===== src/rtl/parity_check_stream.sv =====
// -----------------------------------------------------------------------------
// parity_check_stream
//
// Streaming per-lane parity checker with a one-deep registered output stage
// behind a valid/ready handshake. The block sits between the link deserializer
// and the CRC stage of the error-correction datapath.
//
// Each input word carries DATA_W data bits plus one parity bit per LANE_W-bit
// lane. All lanes are checked in the accept cycle. The per-lane result and the
// unchanged data appear on out_* one cycle later. Error statistics are updated
// at the accept edge, so every word is counted exactly once, whether or not it
// is held by backpressure.
//
// Optional feature macro: PARITY_ERR_CNT_EN
//   defined   : err_cnt port and saturating error counter are present
//   undefined : err_cnt port and counter are omitted; err_clr clears
//               err_sticky only
//
// Parameters
//   DATA_W      data width in bits (multiple of LANE_W)
//   LANE_W      bits covered by each parity bit
//   ODD_PARITY  0: even parity, 1: odd parity
//   ERR_CNT_W   width of err_cnt
//
// Ports
//   clk           rising-edge clock
//   rst_n         asynchronous active-low reset
//   in_valid      input word valid
//   in_ready      block can accept the input word (combinational)
//   in_data       data word
//   in_parity     in_parity[i] covers in_data[i*LANE_W +: LANE_W]
//   out_valid     checked word valid
//   out_ready     downstream accepts the checked word
//   out_data      in_data passed through unchanged
//   out_lane_err  bit i set when lane i failed its parity check
//   out_err       OR of out_lane_err
//   err_sticky    set by any accepted erroneous word, cleared by err_clr
//   err_clr       one-cycle pulse clearing err_sticky (and err_cnt)
//   err_cnt       saturating count of accepted erroneous words (macro only)
// -----------------------------------------------------------------------------
module parity_check_stream #(
  parameter int DATA_W     = 32,
  parameter int LANE_W     = 8,
  parameter int ODD_PARITY = 0,
  parameter int ERR_CNT_W  = 16,
  localparam int LANES     = DATA_W / ((LANE_W < 1) ? 1 : LANE_W)
) (
  input  logic                 clk,
  input  logic                 rst_n,
  input  logic                 in_valid,
  output logic                 in_ready,
  input  logic [DATA_W-1:0]    in_data,
  input  logic [LANES-1:0]     in_parity,
  output logic                 out_valid,
  input  logic                 out_ready,
  output logic [DATA_W-1:0]    out_data,
  output logic [LANES-1:0]     out_lane_err,
  output logic                 out_err,
  output logic                 err_sticky,
  input  logic                 err_clr
`ifdef PARITY_ERR_CNT_EN
  ,
  output logic [ERR_CNT_W-1:0] err_cnt
`endif
);

  // ---------------------------------------------------------------------------
  // Elaboration-time parameter sanity checks
  // ---------------------------------------------------------------------------
  if (LANE_W < 1) begin : g_bad_lane_w
    $error("parity_check_stream: LANE_W must be at least 1");
  end else if ((DATA_W % LANE_W) != 0) begin : g_bad_data_w
    $error("parity_check_stream: DATA_W must be a multiple of LANE_W");
  end else if (ERR_CNT_W < 1) begin : g_bad_cnt_w
    $error("parity_check_stream: ERR_CNT_W must be at least 1");
  end

  localparam logic ODD_BIT = (ODD_PARITY != 0);

  // Lane parity error: XOR of the lane bits and its parity bit must equal the
  // selected parity sense; any other result flags the lane.
  function automatic logic lane_parity_err(input logic [LANE_W-1:0] lane_data,
                                           input logic              lane_par);
    lane_parity_err = (^lane_data) ^ lane_par ^ ODD_BIT;
  endfunction

  // Output register occupancy
  typedef enum logic [0:0] {
    ST_EMPTY = 1'b0,
    ST_FULL  = 1'b1
  } state_t;

  state_t              state_q, state_d;
  logic [DATA_W-1:0]   out_data_q, out_data_d;
  logic [LANES-1:0]    out_lane_err_q, out_lane_err_d;
  logic                out_err_q, out_err_d;
  logic                err_sticky_q, err_sticky_d;

  logic [LANES-1:0]    lane_err_s;
  logic                word_err_s;
  logic                accept_s;
  logic                accept_err_s;

  // The stage can take a new word when it is empty or its word leaves now.
  assign out_valid    = (state_q == ST_FULL);
  assign in_ready     = (state_q != ST_FULL) || out_ready;
  assign accept_s     = in_valid && in_ready;
  assign word_err_s   = |lane_err_s;
  assign accept_err_s = accept_s && word_err_s;

  assign out_data     = out_data_q;
  assign out_lane_err = out_lane_err_q;
  assign out_err      = out_err_q;
  assign err_sticky   = err_sticky_q;

  // Per-lane parity evaluation of the word presented on the input.
  always_comb begin
    lane_err_s = '0;
    for (int i = 0; i < LANES; i++) begin
      lane_err_s[i] = lane_parity_err(in_data[i*LANE_W +: LANE_W], in_parity[i]);
    end
  end

  // Output stage next state: load on accept, drain on delivery, else hold.
  always_comb begin
    state_d = state_q;
    case (state_q)
      ST_EMPTY: begin
        if (accept_s) begin
          state_d = ST_FULL;
        end else begin
          state_d = ST_EMPTY;
        end
      end
      ST_FULL: begin
        if (accept_s) begin
          state_d = ST_FULL;
        end else if (out_ready) begin
          state_d = ST_EMPTY;
        end else begin
          state_d = ST_FULL;
        end
      end
      default: begin
        state_d = ST_EMPTY;
      end
    endcase
  end

  // Output payload next values: only an accepted word replaces the payload,
  // so a held word stays stable under backpressure.
  always_comb begin
    out_data_d     = out_data_q;
    out_lane_err_d = out_lane_err_q;
    out_err_d      = out_err_q;
    if (accept_s) begin
      out_data_d     = in_data;
      out_lane_err_d = lane_err_s;
      out_err_d      = word_err_s;
    end else begin
      out_data_d     = out_data_q;
      out_lane_err_d = out_lane_err_q;
      out_err_d      = out_err_q;
    end
  end

  // Sticky flag: the clear takes effect first so an error accepted in the
  // same cycle as err_clr is still recorded.
  always_comb begin
    err_sticky_d = err_sticky_q;
    if (err_clr) begin
      err_sticky_d = accept_err_s;
    end else begin
      err_sticky_d = err_sticky_q || accept_err_s;
    end
  end

  // Output stage state register.
  always_ff @(posedge clk or negedge rst_n) begin
    if (!rst_n) begin
      state_q <= ST_EMPTY;
    end else begin
      state_q <= state_d;
    end
  end

  // Output payload registers.
  always_ff @(posedge clk or negedge rst_n) begin
    if (!rst_n) begin
      out_data_q     <= '0;
      out_lane_err_q <= '0;
      out_err_q      <= 1'b0;
    end else begin
      out_data_q     <= out_data_d;
      out_lane_err_q <= out_lane_err_d;
      out_err_q      <= out_err_d;
    end
  end

  // Sticky error flag register.
  always_ff @(posedge clk or negedge rst_n) begin
    if (!rst_n) begin
      err_sticky_q <= 1'b0;
    end else begin
      err_sticky_q <= err_sticky_d;
    end
  end

`ifdef PARITY_ERR_CNT_EN
  localparam logic [ERR_CNT_W-1:0] CNT_MAX = {ERR_CNT_W{1'b1}};

  logic [ERR_CNT_W-1:0] err_cnt_q, err_cnt_d;
  logic [ERR_CNT_W-1:0] cnt_base_s;

  assign err_cnt = err_cnt_q;

  // Saturating word-error counter: clear first, then count the accepted word.
  always_comb begin
    cnt_base_s = err_cnt_q;
    err_cnt_d  = err_cnt_q;
    if (err_clr) begin
      cnt_base_s = '0;
    end else begin
      cnt_base_s = err_cnt_q;
    end
    if (accept_err_s && (cnt_base_s != CNT_MAX)) begin
      err_cnt_d = cnt_base_s + {{(ERR_CNT_W-1){1'b0}}, 1'b1};
    end else begin
      err_cnt_d = cnt_base_s;
    end
  end

  // Error counter register.
  always_ff @(posedge clk or negedge rst_n) begin
    if (!rst_n) begin
      err_cnt_q <= '0;
    end else begin
      err_cnt_q <= err_cnt_d;
    end
  end
`endif

endmodule


===== config.mk =====
export PLATFORM = asap7
export DESIGN_NAME = parity_check_stream
export DESIGN_NICKNAME = d
export VERILOG_FILES = /design/src/rtl/parity_check_stream.sv
export SDC_FILE = /design/constraint.sdc
export NUM_CORES = 1
export LEC_CHECK = 0
export ABC_AREA = 1
export BUFFER_PORTS_ARGS = -buffer_cell BUFx2_ASAP7_75t_R
export CAP_MARGIN = 30
export CORE_MARGIN = 0.75
export CORE_UTILIZATION = 45
export CORNER = TC
export CTS_CLUSTER_SIZE = 12
export DETAILED_ROUTE_END_ITERATION = 7
export PLACE_DENSITY = 0.72
export SLEW_MARGIN = 20
export SYNTH_ARGS = -nofsm -noshare
export SYNTH_HDL_FRONTEND = slang
export SYNTH_SLANG_ARGS = --single-unit

===== constraint.sdc =====
# times in ps, capacitances in fF
create_clock -name clk -period 460 [get_ports clk]
set_input_delay 46 -clock clk [delete_from_list [all_inputs] [get_ports clk]]
set_output_delay 46 -clock clk [all_outputs]
set_load 10 [all_outputs]

# --- Yosys cells after proc, flatten, opt, wreduce, memory -nomap -nowiden ---
# Index checks and enable logic that the tools add are counted.
totals:
  ff_bits: 39
  word_cells: 24
  out_inout_bits: 40
  inputBits: 41
op_classes:
  reduce_logical: 9
  n_bitwise: 5
  n_mux: 5
op_table:
  columns: ["op", "count"]
  rows:
  - ["parity 8 bit", 4]
  - ["2-to-1 mux 1 bit", 4]
  - ["OR reduction 4 bit", 1]
  - ["bitwise XOR 1 bit", 4]
  - ["logical AND 1 bit", 2]
  - ["logical OR 1 bit", 2]
  - ["one-hot mux 1 bit (2 select lines)", 1]
  - ["inverter 1 bit", 1]

# --- Longest topological paths before layout ---
# Gate-level depths: netlist of the first run.
depth:
  depth_word: 6
  depth_mapped: 9
  depth_no_buf: 9

# --- Worst setup path after synthesis of the first run ---
# Ideal clock, no wire load.
synth_path:
  kind: "register -> register"
  startpoint: "register state_q (netlist: out_valid)"
  endpoint: "register out_data_q[0] (netlist: out_data[0])"
  required_ps: 440.8
  path_slack_ps: 243.5
  arrival_ps: 197.3
  setup_time_ps: 19.2
  stages_incl_launch_ff: 7
  n_path_buf: 2
  period_less_slack_ps: 216.5
  cell_sequence: "DFFASRHQNx1 > NOR2x1 > NOR2x1 > BUFx2 > BUFx2 > NOR2x1 > AO21x1"
synth_via:
  elab_chain_cells: 3
synth_lines:
  columns: ["element", "line_no", "source"]
  rows:
  - ["start, declared", "93", "state_t state_q, state_d;"]
  - ["start signal, assigned", "183", "state_q <= state_d;"]
  - ["inverter 1 bit", "106", "assign in_ready = (state_q != ST_FULL) || out_ready;"]
  - ["logical OR 1 bit", "106", null]
  - ["logical AND 1 bit", "107", "assign accept_s = in_valid && in_ready;"]
  - ["end signal, assigned", "194", "out_data_q <= out_data_d;"]
  - ["end, declared", "94", "logic [DATA_W-1:0] out_data_q, out_data_d;"]
# No other way between the ends.
# A chain may end at the register's enable or synchronous reset.

# --- Final worst setup path of the first run ---
layout_path:
  startpoint: "register state_q (netlist: out_valid)"
  endpoint: "register out_lane_err_q[1] (netlist: out_lane_err[1])"
layout_via:
  elab_chain_cells: 3
layout_lines:
  columns: ["element", "line_no", "source"]
  rows:
  - ["inverter 1 bit", "106", null]
  - ["logical OR 1 bit", "106", null]
  - ["logical AND 1 bit", "107", null]
  - ["end signal, assigned", "195", "out_lane_err_q <= out_lane_err_d;"]
  - ["end, declared", "95", "logic [LANES-1:0] out_lane_err_q, out_lane_err_d;"]
# No other way between the ends.

==> results of run 1 <==
## routing by layer
layer | up-vias | GRT usage (%) | share of wire [%]
M1 | 966 | - | -
M2 | 1241 | 14.5 | 39
M3 | 116 | 14.2 | 48
M4 | 46 | 2.58 | 7.1
M5 | 0 | 3.28 | 5.7
M6 | 0 | 0 | 0
M7 | - | 0 | 0
## flip-flops by register name, summed over array words and instances, names as in the netlist
register	flops
out_err	1
err_sticky	1
out_valid	1
out_lane_err	4
out_data	32
## worst max-delay path: cells and delay by family (launching register included)
| kind | cells | cell delay [ps] |
|---|---|---|
| flip-flops | 1 | 68 |
| AND/OR/NAND/NOR | 3 | 57 |
| buffers and inverters | 2 | 120 |
| AO/OA/AOI/OAI | 1 | 19 |
## logic make-up after synthesis
kind of cell	after synthesis
simple gates	80
buf+inv	62
compound gates	53
flops	39
xor+xnor	23
other cells	1
## power groups by stage
stage	registers [mW]	logic, mW	clock network, mW
after detailed placement	0.112	0.162	0
after floorplan	0.110	0.129	0
after CTS	0.109	0.162	0.0731
after global routing	0.110	0.167	0.0758
final	0.109	0.161	0.0717
after global placement	0.111	0.160	0
## metrics by stage
step	worst slack [ps]	std cells	total power [mW]	util, %
after detailed placement	184	434	0.273	57.7
after floorplan	244	296	0.240	-
final	171	442	0.341	59.0
after global routing	155	442	0.353	59.0
after global placement	188	434	0.272	57.7
after CTS	176	442	0.344	59.0
## worst max-delay path by stage
stage,from,endpoint,slack [ps],depth (start not counted)
6_report,out_valid,out_lane_err[1],171,6
5_1_grt,out_valid,out_lane_err[1],155,6
4_1_cts,out_valid,out_lane_err[1],176,6
3_5_place_dp,out_valid,out_lane_err[0],184,6
3_3_place_gp,out_valid,out_lane_err[2],188,6
2_1_floorplan,out_valid,out_data[0],244,6
## placed cells by master, fill, tap and decap left out, types with 4 or more instances in the layout
cell type and instances:
AO21x1 36, BUFx2 85, DFFASRHQNx1 39, INVx1 54, NAND2x2 4, AOI21x1 4, NOR2x1 49, NAND2x1 10
OAI21x1 13, XOR2x2 14, NOR3x1 4, XNOR2x2 5, TIEHIx1 39, NAND3x1 7
## final cells by class
class | count | area (sq um) | area share, %
timing repair buffer | 82 | 6.01 | 13.4
sequential | 39 | 14.8 | 32.9
multi-input combinational | 156 | 17.2 | 38.3
tie | 39 | 1.71 | 3.80
tap | 64 | 1.87 | 4.16
clock buffer | 8 | 0.977 | 2.18
inverter | 54 | 2.36 | 5.26
==> flow_summary.ini, run 1 <==
[outcome]
status = complete, no violations

[yosys]
synth-compound-area-share_pct = 14.7
async_reset_ff_share_pct = 100
synth_comb_area_leader = simple AND/OR/NAND/NOR gates
syn_inst = 258
yosys.area_share.adder_pct = 0
synth_warnings = 1
ys_types = 21
ys_ff_latch = 39
synth.cell_area_sq_um = 35.0
synth.most_common_cell = INVx1
ys_top_cells_by_area = DFFASRHQNx1, NOR2x1, AO21x1, INVx1, XOR2x2
synth_common_cells = INVx1, NOR2x1, DFFASRHQNx1
synth.largest_area_cell = DFFASRHQNx1
ys.flop_type = DFFASRHQNx1
synth_xor_xnor_area_share_pct = 10.7
synth-simple-area-share_pct = 23.7
syn-mean-instance-area_sq_um = 0.136
synth_top_area_share_pct = 42.3
synth-seq-area-share_pct = 42.3

[placement]
port_buffers = 80
post-dp-hpwl_microns = 468
placed_area_sq_um = 43.9
globalplace.congestion = 0.550

[sta]
tns_ps = 0
fin_crit_ps = 289
relSlewSlack_pct = 46.1
drv_slew = 0
hold_slack_ps = 7.20
worst_pin_slew_ps = 173
rsz0062_at_grt = no
clock_skew_ps = 4.48
min_period_over_period_pct = 62.9
hold_viol = 0
setup_viol = 0
fmax_mhz = 3460

[critical_path]
path_class = reg2reg
required_ps = 497
cpPeakStageDelay_ps = 68
reg2reg_slack_ps = 171
r2r_cells = 6
cp_cell_sequence = NOR2x1, NOR2x1, BUFx3, INVx1, NOR2x1, AO21x1
crit_top_cell = NOR2x1
reg2reg_to = out_lane_err[1]
cp_max_fo = 31
r2r_start = out_valid
worstSetupEndpointType = register
crit_slowest_cell = DFFASRHQNx1
arrival_ps = 326
critPathLaunchType = register

[floorplanning]
fp.dieH_microns = 10.3
rows = 32
fp.coreArea_sq_um = 76.0
dieArea_sq_um = 106
io-pin-count = 81
die_x_microns = 10.3
initial_core_util_pct = 46.0

[global_route]
grt_usage_pct = 7.06
gr-total-overflow = 0
grt_pass1_wl_mm = 1.00
grt_pass1_vias = 2449
grt_max_degree = 40

[finish]
antenna_cells = 0
fill_cells = 452
nets = 418
postLayoutCellArea_sq_um = 44.9
drive_gt1_share_pct = 31.5
area_growth_pct = 28.4

[worst_hold_path]
hp-class = in2reg
holdPathStages = 2
min_from = in_data[19]
whs_endpoint = out_data[19]

[cts]
cts_sinks = 39
clkLatencyLatePin_ps = 53
root_buffer = BUFx2
postCtsSetupRepairBufs = 0
clockBufferDepth = 2
hold_buffers = 0
cts_tree = done
cts_made_buffers = 5
cts_resized = 0
clkTransAtPathRegs_ps = 37
htreeDepth = 2

[drt]
drtIter0Drc = 20
via_per_inst = 5.36
wl_m4_microns = 41
drtPass1Iterations = 3
vias = 2369
ant_nets = 0
drt-total-wl_microns = 579
drc = 0
m3_length_microns = 276
routedWlPerCell_microns = 1.31
drt-m2-wl_microns = 228

[pwr]
switching_share_pct = 44.6
p_switching_mw = 0.152
clockPowerShare_pct = 21.0
p_int_mw = 0.189
leakage_nw = 26.8
seqPwrFrac_pct = 31.9
pwr-share-comb_pct = 47.1
vdd_drop_max_v = 0.00227
powerDensity_nw_per_um2 = 7600

[run]
cap_violations = 0
Note: power is estimated with default switching activity, not from simulation.
==> run 2: changes to the inputs <==
--- a/config.mk
+++ b/config.mk
@@ -5,7 +5,7 @@
 export SDC_FILE = /design/constraint.sdc
 export NUM_CORES = 1
 export LEC_CHECK = 0
-export ABC_AREA = 1
+export ABC_AREA = 0
 export BUFFER_PORTS_ARGS = -buffer_cell BUFx2_ASAP7_75t_R
 export CAP_MARGIN = 30
 export CORE_MARGIN = 0.75
@@ -13,7 +13,7 @@
 export CORNER = TC
 export CTS_CLUSTER_SIZE = 12
 export DETAILED_ROUTE_END_ITERATION = 7
-export PLACE_DENSITY = 0.72
+export PLACE_DENSITY = 0.76
 export SLEW_MARGIN = 20
 export SYNTH_ARGS = -nofsm -noshare
 export SYNTH_HDL_FRONTEND = slang
==> constraint.sdc (replaced) <==
# times in ps, capacitances in fF
create_clock -name clk -period 260 [get_ports clk]
set_input_delay 26 -clock clk [delete_from_list [all_inputs] [get_ports clk]]
set_output_delay 26 -clock clk [all_outputs]
set_load 10 [all_outputs]
==> run 2 against run 1 <==
  * Wire length increased by 1.2%
  * Final cell count shrank 10%
  * Cell area is 9.5% lower
  * First-iteration DRC count up 45%
  * Die area down 13%
  * Critical endpoint is now in_ready
  * Via count fell by 5.3%
  * Core utilization rose by 5.0 points
  * Synthesized cell count down 21%
  * Non-clock buffer count rose by 19
  * Critical path type is now reg2out
  * Total power is 69% higher
  * Worst hold slack got worse by 6.6 ps
  * Sequential power up 72%
==> flow_summary.ini, run 2 <==
[pwr]
total_power_mw = 0.576
vdd_drop_max_v = 0.00317
powerDensity_nw_per_um2 = 14200
leakage_nw = 25.9

[placement]
globalplace.congestion = 0.532
place_inst = 374
placed_area_sq_um = 38.6
port_buffers = 80
preCtsSetupSlack_ps = 18.1
post-dp-hpwl_microns = 447

[yosys]
synth_warnings = 1
synth-seq-area-share_pct = 49.6
syn-mean-instance-area_sq_um = 0.146
ys_ff_latch = 39
synth_top_area_share_pct = 49.6
ys_top_cells_by_area = DFFASRHQNx1, AO21x1, AND3x1, XNOR2x1, XNOR2x2
ys.flop_type = DFFASRHQNx1
ys_types = 15
synth.cell_area_sq_um = 29.8
async_reset_ff_share_pct = 100
synth.most_common_cell = INVx1
synth.largest_area_cell = DFFASRHQNx1
synth_common_cells = INVx1, DFFASRHQNx1, AO21x1
syn_inst = 204

[critical_path]
crit_top_cell = BUFx3
reg2reg_slack_ps = 36
crit_slowest_cell = DFFASRHQNx1
cp_max_fo = 18
cp_cell_sequence = OR2x2, BUFx3, BUFx3
r2r_start = out_valid
worstSetupEndpointType = primary output
cpPeakStageDelay_ps = 67
critPathLaunchType = register
path_class = reg2out
required_ps = 234
arrival_ps = 224
reg2reg_to = out_data[12]
r2r_cells = 5

[drt]
vias = 2244
wl_m4_microns = 60
routedWlPerCell_microns = 1.47
via_per_inst = 5.64
m3_length_microns = 282
drtPass1Iterations = 3
drc = 0
drt-total-wl_microns = 586
drtIter0Drc = 29
drt-m2-wl_microns = 210
ant_nets = 0

[global_route]
grt_usage_pct = 8.16
grt_max_degree = 40
grt_pass1_vias = 2191
grt_pass1_wl_microns = 940
gr-total-overflow = 0

[cts]
clkTransAtPathRegs_ps = 35
htreeDepth = 2
cts_made_buffers = 5
root_buffer = BUFx2
cts_sinks = 39
clkLatencyLatePin_ps = 52
postCtsSetupRepairBufs = 0
clockBufferDepth = 2
cts_tree = done

[sta]
fmax_mhz = 3990
drv_slew = 0
fin_crit_ps = 250
relSlewSlack_pct = 47.2
hold_slack_ps = 0.574
rsz0062_at_grt = no
clock_skew_ps = 4.72
hold_viol = 0
min_period_over_period_pct = 96.3
setup_ws_ps = 9.51
setup_viol = 0
tns_ps = 0
worst_pin_slew_ps = 169

[floorplanning]
fp.coreArea_sq_um = 63.4
initial_core_util_pct = 47.0
fp.dieH_microns = 9.64
dieArea_sq_um = 92.9
rows = 29
io-pin-count = 81
die_x_microns = 9.64

[finish]
seq_area_sq_um = 14.8
drive_gt1_share_pct = 40.9
fin_util_pct = 64.0
antenna_cells = 0
area_growth_pct = 36.2
nets = 380
layout_commonest_cell = BUFx2
multi_input_area_sq_um = 12.4
layout_common_cells = BUFx2, INVx1, DFFASRHQNx1, TIEHIx1, AO21x1
postLayoutCellArea_sq_um = 40.6
instances_no_fill = 398
largest_reg_flops = 32
fill_cells = 385

[worst_hold_path]
hp-class = in2async

[outcome]
status = complete, no violations

[run]
cap_violations = 0
==> run 2: cell types whose count changed in the layout (fill, tap and decap cells not counted), moves of 6 or more <==
cell	delta
OAI21x1	-13
AND3x1	+31
NAND3x1	-7
NAND2x1	-8
XNOR2x2	+7
INVx1	-13
NOR2x1	-49
XOR2x2	-6
BUFx2	+16
XNOR2x1	+11
==> run 2: power breakdown <==
part           internal [mW]  switching (mW)  leakage, nW
logic                 0.0979           0.186         18.2
clock network         0.0490          0.0547        0.887
registers              0.180         0.00817         6.75
total                  0.327           0.249         25.9
==> run 2: metal layers <==
| layer | track usage, % | vias to the layer above | part of all wire [%] |
|---|---|---|---|
| M5 | 3.27 | 0 | 5.3 |
| M7 | 0 | - | 0 |
| M4 | 2.95 | 44 | 10 |
| M6 | 0 | 0 | 0 |
| M1 | - | 846 | - |
| M3 | 16.7 | 157 | 48 |
| M2 | 17.0 | 1197 | 36 |
==> run 2: final cells by class <==
| type | count | area share, % |
|---|---|---|
| clock buffers | 8 | 1.94 |
| well taps | 58 | 4.17 |
| inverters | 41 | 4.42 |
| flip-flops and latches | 39 | 36.4 |
| tie cells | 39 | 4.20 |
| multi-input cells | 112 | 30.5 |
| repair buffers | 101 | 18.3 |
==> run 2: kinds of logic after synthesis <==
| logic type | Yosys count | synth area share, % |
|---|---|---|
| and+or+nand+nor | 41 | 12.1 |
| xor gates and xnor gates | 32 | 17.8 |
| other | 1 | 0.147 |
| buffers and inverters | 52 | 8.70 |
| DFF | 39 | 49.6 |
| AOI/OAI and AO/OA | 39 | 11.7 |
==> run 2: timing repair <==
| item | 4_1_cts | 5_1_grt |
|---|---|---|
| hold buffers | 7 | 9 |
| endpoints found under the setup margin | 0 | 1 |
| hold endpoints to repair | 7 | 9 |
| gates resized for setup | 0 | 1 |
==> run 2: worst max-delay path by stage <==
stage	startpoint	endpoint	slack, ps	cells past startpoint
after floorplan	out_valid	out_err	33	5
after global placement	in_data[24]	err_sticky	21	7
after detailed placement	in_data[24]	err_sticky	18	7
after CTS	out_valid	in_ready	0.6	3
after global routing	out_valid	in_ready	2	3
final	out_valid	in_ready	10	3
==> run 2: worst max-delay path: cells and delay by family (launching register included) <==
kind                   cells  cell delay (ps)
buffers and inverters      2               72
flip-flops                 1               67
AND/OR/NAND/NOR            1               32
==> run 3: changes to the inputs <==
--- a/config.mk
+++ b/config.mk
@@ -13,7 +13,7 @@
 export CORNER = TC
 export CTS_CLUSTER_SIZE = 12
 export DETAILED_ROUTE_END_ITERATION = 7
-export PLACE_DENSITY = 0.76
+export PLACE_DENSITY = 0.78
 export SLEW_MARGIN = 20
 export SYNTH_ARGS = -nofsm -noshare
 export SYNTH_HDL_FRONTEND = slang
==> run 3 against run 2 <==
  * The flow now finishes with violations (hold timing)
  * Clock-buffer cell count down 2
  * Cell area rose by 2.5%
  * Worst setup slack better by 3.5 ps
  * Critical path type unchanged
  * Largest cell class unchanged
  * Largest power group unchanged
  * Highest routed layer unchanged
==> flow_summary.ini, run 3 (synthesis results as in run 2) <==
[drt]
drc = 0
vias = 2259
drt-m2-wl_microns = 209
ant_nets = 0
routedWlPerCell_microns = 1.45
drt-total-wl_microns = 602
m3_length_microns = 292
drtPass1Iterations = 2
wl_m4_microns = 63
via_per_inst = 5.44
drtIter0Drc = 16

[sta]
relSlewSlack_pct = 47.0
drv_slew = 0
hold_viol = 12
worst_pin_slew_ps = 170
fmax_mhz = 4050
clock_skew_ps = 5.25
hold_slack_ps = -2.66
setup_viol = 0
rsz0062_at_grt = no
fin_crit_ps = 247
tns_ps = 0
min_period_over_period_pct = 95.0

[worst_hold_path]
hp-class = in2async

[critical_path]
worstSetupEndpointType = primary output
cpPeakStageDelay_ps = 68
critPathBufInv = 2
cp-startpoint = out_valid
arrival_ps = 221
r2r_start = out_valid
cp_top_family = flip-flops
reg2reg_to = out_lane_err[1]
critPathLaunchType = register
required_ps = 234
cp_cell_sequence = OR2x2, BUFx3, BUFx3
r2r_cells = 5
path_class = reg2out
crit_top_cell = BUFx3
crit_slowest_cell = DFFASRHQNx1
cp_max_fo = 15
reg2reg_slack_ps = 38

[pwr]
total_power_mw = 0.562
seqPwrFrac_pct = 33.5
leakage_nw = 26.7
switching_share_pct = 45.2
clockPowerShare_pct = 15.1
powerDensity_nw_per_um2 = 13500
p_switching_mw = 0.254
p_int_mw = 0.308
pwr-share-comb_pct = 51.4
vdd_drop_max_v = 0.00300

[global_route]
grt_pass1_vias = 2244
grt_max_degree = 40
grt_usage_pct = 8.40
grt_pass1_wl_microns = 971
gr-total-overflow = 0

[cts]
cts_tree = done
clkLatencyLatePin_ps = 53
cts_sinks = 39
root_buffer = BUFx2
clkTransAtPathRegs_ps = 37
postCtsSetupRepairBufs = 0
cts_made_buffers = 5
htreeDepth = 2
clockBufferDepth = 2

[floorplanning]
io-pin-count = 81
dieArea_sq_um = 92.9
fp.dieH_microns = 9.64
initial_core_util_pct = 47.0
rows = 29
die_x_microns = 9.64
fp.coreArea_sq_um = 63.4

[outcome]
violations = hold timing
status = finished, violations left

[finish]
fill_cells = 345
layout_commonest_cell = BUFx2
layout_common_cells = BUFx2, INVx1, DFFASRHQNx1, TIEHIx1, AO21x1
largest_reg_flops = 32
nets = 397
drive_gt1_share_pct = 43.7
area_growth_pct = 39.7
antenna_cells = 0

[placement]
port_buffers = 80
post-dp-hpwl_microns = 445
globalplace.congestion = 0.540

[run]
cap_violations = 0
run 3: layout make-up:
| class | instances | area, sq um | share of cell area, % |
|---|---|---|---|
| clock buffers | 6 | 0.437 | 1.05 |
| clock inverters | 2 | 0.146 | 0.350 |
| inverters | 41 | 1.79 | 4.31 |
| multi-input cells | 112 | 12.4 | 29.8 |
| flip-flops and latches | 39 | 14.8 | 35.5 |
| well taps | 58 | 1.69 | 4.06 |
| tie cells | 39 | 1.71 | 4.10 |
| repair buffers | 118 | 8.69 | 20.9 |
run 3: per-stage QoR:
stage	area, sq um	util (%)	cells	hold WS, ps	worst slack (ps)
floorplan	31.5	-	242	4.84	33.1
global placement	38.6	60.9	374	56.6	20.6
detailed placement	38.6	60.9	374	57.7	16.5
CTS	40.7	64.1	402	0.118	4.63
global route	41.6	65.7	415	0.469	4.07
finish	41.6	65.7	415	-2.66	13.0
run 3: how the worst max path moves through the flow:
stage            endpoint  slack (ps)  cells past startpoint
5_1_grt          in_ready           4                      3
3_5_place_dp   err_sticky          16                      7
3_3_place_gp   err_sticky          21                      7
2_1_floorplan     out_err          33                      5
4_1_cts          in_ready           5                      3
6_report         in_ready          13                      3
run 3: power by group through the flow:
stage	clock (mW)	combinational, mW	sequential (mW)
2_1_floorplan	0	0.221	0.192
3_3_place_gp	0	0.280	0.193
3_5_place_dp	0	0.281	0.193
4_1_cts	0.0858	0.287	0.188
5_1_grt	0.0916	0.299	0.189
6_report	0.0849	0.289	0.188
run 3: per-layer routing:
metal  track usage [%]  part of all wire (%)  up-vias
M1                   -                     -      878
M2                16.7                    35     1210
M3                17.4                    49      127
M4                3.86                    10       44
M5                3.27                   5.8        0
M6                   0                     0        0
M7                   0                     0        -
run 3: timing repair:
item                                    CTS  global route
endpoints found under the hold margin    20            12
endpoints found under the setup margin    0             1
resized for setup                         0             1
hold buffers                             20            13
